`src/rtl/loop_pkg.sv`:
```
// Shared types and constants for the counted-loop accumulate engine.
// Holds the FSM state encoding and the body-function mode selectors.
package loop_pkg;

    typedef enum logic [2:0] {
        S_IDLE = 3'd0,
        S_INIT = 3'd1,
        S_TEST = 3'd2,
        S_BODY = 3'd3,
        S_INCR = 3'd4,
        S_EXIT = 3'd5,
        S_DONE = 3'd6
    } loop_state_t;

    localparam logic MODE_SUM = 1'b0;
    localparam logic MODE_SQR = 1'b1;

endpackage

```
`src/rtl/loop_body_fn.sv`:
```
// Loop body function f(i), purely combinational.
// Ports: mode (MODE_SUM/MODE_SQR), i (loop index), f (result, WIDTH bits).
module loop_body_fn
    import loop_pkg::*;
#(
    parameter int WIDTH = 32
) (
    input  logic             mode,
    input  logic [WIDTH-1:0] i,
    output logic [WIDTH-1:0] f
);

    // The square is evaluated in WIDTH context, keeping only the low
    // WIDTH bits of the full product.
    always_comb begin
        f = i;
        case (mode)
            MODE_SUM: f = i;
            MODE_SQR: f = i * i;
            default:  f = i;
        endcase
    end

endmodule

```
`src/rtl/loop_accum_engine.sv`:
```
// Counted-loop kernel: for (i=lo; i<hi; i+=step) acc+=f(i); ret=acc+offset.
// Ports: clk, rst_n, start, abort, mode, lo, hi, step, offset in;
//        busy, finish, ret, iters, wrapped out (all registered).
module loop_accum_engine
    import loop_pkg::*;
#(
    parameter int WIDTH = 32,
    parameter int CNT_W = 16
) (
    input  logic             clk,
    input  logic             rst_n,
    input  logic             start,
    input  logic             abort,
    input  logic             mode,
    input  logic [WIDTH-1:0] lo,
    input  logic [WIDTH-1:0] hi,
    input  logic [WIDTH-1:0] step,
    input  logic [WIDTH-1:0] offset,
    output logic             busy,
    output logic             finish,
    output logic [WIDTH-1:0] ret,
    output logic [CNT_W-1:0] iters,
    output logic             wrapped
);

    loop_state_t state_q;
    loop_state_t state_d;

    logic             mode_q;
    logic [WIDTH-1:0] lo_q;
    logic [WIDTH-1:0] hi_q;
    logic [WIDTH-1:0] step_q;
    logic [WIDTH-1:0] offset_q;
    logic [WIDTH-1:0] i_q;
    logic [WIDTH-1:0] acc_q;
    logic [WIDTH-1:0] f_val;
    logic [WIDTH:0]   inc;
    logic             latch;
    logic             kill;

    loop_body_fn #(.WIDTH(WIDTH)) u_body_fn (
        .mode (mode_q),
        .i    (i_q),
        .f    (f_val)
    );

    // Extra top bit of the increment is the wrap (carry-out) flag.
    assign inc   = {1'b0, i_q} + {1'b0, step_q};
    assign latch = start && (state_q == S_IDLE || state_q == S_DONE);
    // busy is high exactly in the states where abort is honoured.
    assign kill  = abort && busy;

    always_comb begin
        state_d = state_q;
        case (state_q)
            S_IDLE: if (start) state_d = S_INIT;
            S_INIT: state_d = S_TEST;
            S_TEST: state_d = (i_q < hi_q) ? S_BODY : S_EXIT;
            S_BODY: state_d = S_INCR;
            S_INCR: state_d = inc[WIDTH] ? S_EXIT : S_TEST;
            S_EXIT: state_d = S_DONE;
            S_DONE: if (start) state_d = S_INIT;
            default: state_d = S_IDLE;
        endcase
        if (kill) state_d = S_IDLE;
    end

    always_ff @(posedge clk or negedge rst_n) begin
        if (!rst_n) begin
            state_q <= S_IDLE;
            busy    <= 1'b0;
            finish  <= 1'b0;
        end else begin
            state_q <= state_d;
            busy    <= !(state_d == S_IDLE || state_d == S_DONE);
            finish  <= (state_d == S_DONE);
        end
    end

    always_ff @(posedge clk or negedge rst_n) begin
        if (!rst_n) begin
            mode_q   <= MODE_SUM;
            lo_q     <= '0;
            hi_q     <= '0;
            step_q   <= '0;
            offset_q <= '0;
        end else if (latch) begin
            mode_q   <= mode;
            lo_q     <= lo;
            hi_q     <= hi;
            // A zero step would never terminate; run it as step 1.
            step_q   <= (step == '0) ? WIDTH'(1) : step;
            offset_q <= offset;
        end
    end

    always_ff @(posedge clk or negedge rst_n) begin
        if (!rst_n) begin
            i_q     <= '0;
            acc_q   <= '0;
            ret     <= '0;
            iters   <= '0;
            wrapped <= 1'b0;
        end else if (!kill) begin
            case (state_q)
                S_INIT: begin
                    i_q     <= lo_q;
                    acc_q   <= '0;
                    iters   <= '0;
                    wrapped <= 1'b0;
                end
                S_BODY: begin
                    acc_q <= acc_q + f_val;
                    if (!(&iters)) iters <= iters + CNT_W'(1);
                end
                S_INCR: begin
                    i_q <= inc[WIDTH-1:0];
                    if (inc[WIDTH]) wrapped <= 1'b1;
                end
                S_EXIT: ret <= acc_q + offset_q;
                default: ;
            endcase
        end
    end

endmodule
```
`config.mk`:
```
export PLATFORM = ihp-sg13g2
export DESIGN_NAME = loop_accum_engine
export DESIGN_NICKNAME = d
export VERILOG_FILES = /design/src/rtl/loop_pkg.sv /design/src/rtl/loop_body_fn.sv /design/src/rtl/loop_accum_engine.sv
export SDC_FILE = /design/constraint.sdc
export NUM_CORES = 2
export LEC_CHECK = 0
export ABC_AREA = 1
export BUFFER_PORTS_ARGS = -buffer_cell sg13g2_buf_4
export CAP_MARGIN = 20
export CELL_PAD_IN_SITES_DETAIL_PLACEMENT = 1
export CELL_PAD_IN_SITES_GLOBAL_PLACEMENT = 1
export CORE_UTILIZATION = 34
export DETAILED_ROUTE_END_ITERATION = 16
export GPL_TIMING_DRIVEN = 0
export PLACE_DENSITY = 0.65
export SETUP_SLACK_MARGIN = 0.02
export SLEW_MARGIN = 20
export SYNTH_ARGS = -nofsm -noshare
export SYNTH_HDL_FRONTEND = slang
export SYNTH_SLANG_ARGS = --single-unit
```
`constraint.sdc`:
```
create_clock -name clk -period 4.86 [get_ports clk]
set_clock_uncertainty 0.1 [all_clocks]
set_input_delay 0.486 -clock clk [delete_from_list [all_inputs] [get_ports clk]]
set_output_delay 0.486 -clock clk [all_outputs]
set_load 0.02 [all_outputs]
```
# Yosys cells after proc, flatten, opt, wreduce, memory -nomap -nowiden
# Index checks and enable logic that the tools add are counted.
# op_classes
bitwise	2
n_reduce_logical	17
mux	13
addsub	4
order_cmp	1
mul	1
n_eq_ne	9
# op_table
cell	count
case mux 32 bit (2 select lines)	3
adder 32 bit	2
adder 32 x 32 -> 33 bit	1
zero test 32 bit	1
less-than comparator 32 bit	1
multiplier 32 x 32 -> 32 bit	1
2-to-1 mux 32 bit	1
case mux 16 bit (2 select lines)	1
case mux 3 bit (6 select lines)	1
adder 16 x 1 -> 16 bit, second input constant	1
2-to-1 mux 16 bit	1
AND reduction 16 bit	1
== test 3 bit, second input constant	4
2-to-1 mux 3 bit	4
== test 3 x 2 -> 1 bit, second input constant	2
zero test 3 bit	2
AND reduction 2 bit	3
AND reduction 3 bit	2
!= test 2 bit, second input constant	2
nonzero test 2 bit	2
== test 3 x 1 -> 1 bit, second input constant	1
logical AND 1 bit	2
logical OR 1 bit	2
inverter 1 bit	2
other kinds (4)	4
# word_totals
register_bits	247
inputBits	133
output_inout_bits	51

# Longest topological paths before layout
# depth
word_depth	7
depth_mapped	65
ltp_nobuf	62

# Cells and area by module
# A second synthesis with hierarchy kept.
# hier_totals
hier_cells	4917
hier_area_um2	56362.1
# by_module_without_submodules
mod	area_per_inst_um2	seq_area_each_um2	cells_each	instances
loop_body_fn	29250.4	0.0	2956	1
loop_accum_engine	27111.7	12100.2	1961	1

# Worst setup path after synthesis
# OpenSTA, ideal clock, no wires.
# synth_path
kind	register -> register
start	reg i_q[6]
end	reg acc_q[28]
path_slack_ps	691
setup_time_ps	117
path_stages_with_launch	52
n_path_buf	5
t_arrival_ps	3953
path_cell_list	dfrbpq_1 buf_16 nand2_2 buf_16 inv_16 nand2_2 nand2_2 xnor2_1 xnor2_1 nand2_2 nand2_2 xor2_1 nand3_1 nand2_2 nand2_2 nand3_1 buf_8 nand3_1 [... 16 more ...] nand3_1 nand2_2 nand3_1 nand3_1 nand3_1 nand2_2 nand3_1 nand2_2 nand3_1 nand2_2 nand3_1 nand2_2 nand3_1 nand2_2 nand2_1 nand2b_2 nand3_1 nand2_1
# synth_via
elab_chain_cells	4
# synth_rtl
item	line	source
start, declared	loop_accum_engine.sv:34	logic [WIDTH-1:0] i_q;
start signal, assigned	loop_accum_engine.sv:107	i_q <= lo_q;
start signal, assigned	loop_accum_engine.sv:117	i_q <= inc[WIDTH-1:0];
multiplier 32 x 32 -> 32 bit	loop_body_fn.sv:19	MODE_SQR: f = i * i;
case mux 32 bit (2 select lines) (*)	loop_body_fn.sv:17	case (mode)
adder 32 bit (*)	loop_accum_engine.sv:113	acc_q <= acc_q + f_val;
case mux 32 bit (2 select lines) (*)	loop_accum_engine.sv:105	case (state_q)
end signal, assigned	loop_accum_engine.sv:113	
end, declared	loop_accum_engine.sv:35	logic [WIDTH-1:0] acc_q;
# Mark *: on every way between the ends. The rest lies on a longest branch, timed or not.
# A chain may end at the register's enable or synchronous reset.

# Worst setup path in the final report
# layout_path
start	reg i_q[2]
end	reg acc_q[15]
# The elaborated chain is that of the path after synthesis.

==> results <==
- The aggregate negative setup slack is -4520 ps.
- In this run, distinct cell masters in the synthesized netlist total 37.
- Across every metal layer, demand over resource in global routing totals 11.8%.
- The quantity of I/O buffers inserted on ports is 183.
- The final critical delay including setup and external delays is 5540 ps.
- The CTS sink count is 247.
- After synthesis, the cell types taking the most area are sg13g2_dfrbpq_1 21%, sg13g2_xnor2_1 12%, sg13g2_nand2_1 10%.
- The placement-stage worst setup slack is -1800 ps.
- The destination of the worst register-to-register timing path is acc_q[15].
- In this run, the number of DRC markers left after iteration 0 of detailed routing was 1961.
- After detailed routing, the average wire length per cell comes to 31.6 µm.
- The maximum root-to-sink buffer count is 3.
- The count of boundary I/O pins is 184.
- The layout overhead on the synthesized area is 24.7%.
- The count of buffer and inverter cells on the critical path is 32.
- The smallest setup slack after layout is -683 ps.
- The tool flagged a number of max-cap violations equal to 0.
- Tap insertion was completed with 0 tapcells.
- Setup repair after global routing could not meet its margin everywhere.
- For flop-to-flop paths, the worst setup slack is -680 ps.
- The post-synthesis cell type with the largest combined area is sg13g2_dfrbpq_1.
- The number of hold violations in the final report is 0.
- The startpoint identified for the worst register-to-register timing path is i_q[2].
- Measured against its own limit, the worst slew margin works out to 67.7%.
- From bottom edge to top edge, the die measures 444 µm.
- STA puts the critical path data arrival time at 5580 ps.
- The first global-routing pass estimated 267000 µm of wire.
- At the pin with the least slew margin, the transition time is 810 ps.
- Summed over its instances, the top area cell type makes up 21.2% of the synthesized netlist area.
- The number of antenna repair diodes is 0.
- The highest cell delay on the worst timing path is 230 ps.
- STA classifies the critical path endpoint as a flip-flop.
- The clock tree from TritonCTS is done.
- The slowest stage of the critical path is the sg13g2_dfrbpq_2 cell.
- The number of nets in the synthesized netlist is 4965.
- The routed wire length is 189000 µm.
- The number of standard-cell rows in the floorplan is 107.
- The via density per instance is 5.86.
- The number of global-route vias before repair is 35000.
- The via count is 35000.
- Setup violations remaining at the end of the flow were counted as 11.
- In the final layout, the share of cells above drive strength 1 is 17.6%.
- The maximum clock frequency is 180 MHz.
- In this run the worst setup path begins at i_q[2].
- The number of cells on the worst reg-to-reg path is 57.
- Clock tree synthesis inserted a total of 40 buffers.
- A synthesized cell averages 11.8 µm².
- The largest delay contributor family on the critical path is buffers and inverters.
- Synthesis produced a netlist whose cell count is 4832.
- For this run, the post-layout net count is 6108.
- In this run, synthesis produced a sequential element count of 247.
- The root buffer cell is sg13g2_buf_16.
- In this run the number of cells on the critical path is 57.
- The max-fanout violation count was 0.
- The detailed-router iteration count before antenna repair is 5.
- The run finished, with violations left.
- The number of antenna violations at the first check in global routing is 0.
- Measured along the x axis, the die boundary spans 444 µm.
- After detailed routing, the number of remaining DRC violations is 0.
- The endpoint of the worst setup timing path is acc_q[15].
- At the end of routability-driven placement, the weighted congestion stood at 0.489.
- The portion of the post-synthesis area used by sequential elements is 21.2%.
- The cell area after placement is 0.0608 mm².
- The required time of the critical path is 4900 ps.
- The kind of critical path is flip-flop to flip-flop.
- The number of nets with antenna violations after detailed routing is 0.
- For the worst-skew pair, the clock arrives at the later sink with an insertion delay of 280 ps.
- The number of warnings issued by yosys is 1.
- The path class of the tightest hold or removal check is flip-flop to flip-flop.
- The effective utilization at floorplan is 34.4%.
- The count of filler cells inserted in the layout is 12600.
- The number of cells after detailed placement is 5176.
- Dividing the final minimum period by the clock period gives 114%.
- The floorplan core area is 0.165 mm².
- The total count of max-transition violations in the final report is 0.
- The die covers 0.197 mm².
- Entering global routing, the biggest net connects 9 pins.
- The clock-pin slew of the registers on the worst-case setup and hold paths is 30 ps.
- The checks that failed: negative setup slack.
- The final global-route overflow total is 0.
- The post-synthesis instance area is 0.0570 mm².
- Detailed placement ended at an HPWL of 148000 µm.
- After clock tree synthesis, the flow added hold-fix buffers numbering 0.
- The most used cell along the critical path is sg13g2_buf_1.
- The maximum level of the CTS H-tree is 3.
- The largest driver fanout on the critical path is 5.
- Summing all non-filler instances in the final layout gives an area of 0.0710 mm².
- The final cell count without fillers is 5975.
- The sort of element at the start of the critical path is a flip-flop.
[synthesized netlist by cell type (all sizes together)]
library cell,count
xor2,234
mux2,75
dfrbpq,247
nor2,408
buf,203
nor3,18
a21o,72
o21ai,249
nand4,23
and2,63
nor2b,124
a221oi,2
or2,9
nand3b,38
inv,601
nand3,338
a22oi,54
nand2b,173
nand2,1007
and3,1
nor4,7
a21oi,414
xnor2,472
[layout by cell type, fill, tap and decap left out, drive strengths merged]
cell | Yosys | layout
nand2 | 1007 | 1007
and3 | 1 | 1
inv | 601 | 602
dfrbpq | 247 | 247
a221oi | 2 | 2
a22oi | 54 | 54
nor2b | 124 | 124
o21ai | 249 | 249
nand3b | 38 | 38
nand4 | 23 | 23
nor4 | 7 | 7
a21oi | 414 | 414
nor3 | 18 | 18
xor2 | 234 | 234
or2 | 9 | 9
nand3 | 338 | 338
xnor2 | 472 | 472
nand2b | 173 | 173
mux2 | 75 | 75
and2 | 63 | 63
buf | 203 | 1345
nor2 | 408 | 408
a21o | 72 | 72
[how the worst min path moves through the flow]
| stage | startpoint | endpoint | slack (ps) | depth (start not counted) |
|---|---|---|---|---|
| after CTS | lo_q[0] | lo_q[0] | 200 | 2 |
| final | ret[0] | ret[0] | 200 | 2 |
| after floorplan | lo_q[20] | lo_q[20] | 170 | 2 |
| after detailed placement | lo_q[0] | lo_q[0] | 190 | 2 |
| after global placement | lo_q[31] | lo_q[31] | 180 | 2 |
| after global routing | lo_q[0] | lo_q[0] | 200 | 2 |
[what timing repair did]
action	4_1_cts	5_1_grt
gates resized for setup	330	185
setup buffers	626	273
setup endpoints to repair	33	27
pin swaps	265	295
[cells by family (layout without fill, tap and decap cells)]
logic type	after synthesis	count (layout)	synth area share, %
compound gates	791	791	13.4
xor+xnor	706	706	18.0
buf+inv	804	1947	12.3
flops	247	247	21.2
mux	75	75	2.39
simple gates	2209	2209	32.7
[cell type report]
type                            count  area, µm²  share of cell area (%)
Timing Repair Buffer             1114      11000                    15.5
Inverter                          601       3590                    5.05
Buffer                            190       3700                    5.21
Sequential cell                   247      12100                    17.1
Multi-Input combinational cell   3781      38800                    54.6
Clock buffer                       41       1860                    2.62
Clock inverter                      1       5.44                 0.00766
[worst register-to-register path, delay by kind of cell (launching register included)]
family / cells / stage delay [ps]
buffers and inverters: 32 / 2600
flip-flops: 1 / 230
AO/OA/AOI/OAI: 3 / 250
AND/OR/NAND/NOR: 16 / 1410
XOR/XNOR: 6 / 860
[registers in the layout (all words and copies together) (netlist names)]
signal / count
acc_q: 32
busy: 1
finish: 1
hi_q: 32
i_q: 32
iters: 16
lo_q: 32
mode_q: 1
offset_q: 32
ret: 32
state_q: 3
step_q: 32
wrapped: 1
[layer usage]
| metal | wire, µm | vias up | global-route usage, % | part of all wire, % |
|---|---|---|---|---|
| Metal1 | - | 17800 | - | - |
| Metal2 | 98600 | 16300 | 28.2 | 52 |
| Metal3 | 83200 | 896 | 19.5 | 44 |
| Metal4 | 6980 | 19 | 0.164 | 3.7 |
| Metal5 | 204 | - | 0.0121 | 0.11 |
[per-stage QoR]
| step | hold WS (ps) | util (%) |
|---|---|---|
| floorplan | 169 | - |
| global placement | 184 | 36.1 |
| finish | 195 | 42.9 |
| global route | 202 | 42.9 |
| CTS | 196 | 41.4 |
| detailed placement | 188 | 36.8 |
Power is left out: the tool's default activity adds up to more than one toggle a clock period on the data nets, which glitch-free logic cannot reach.
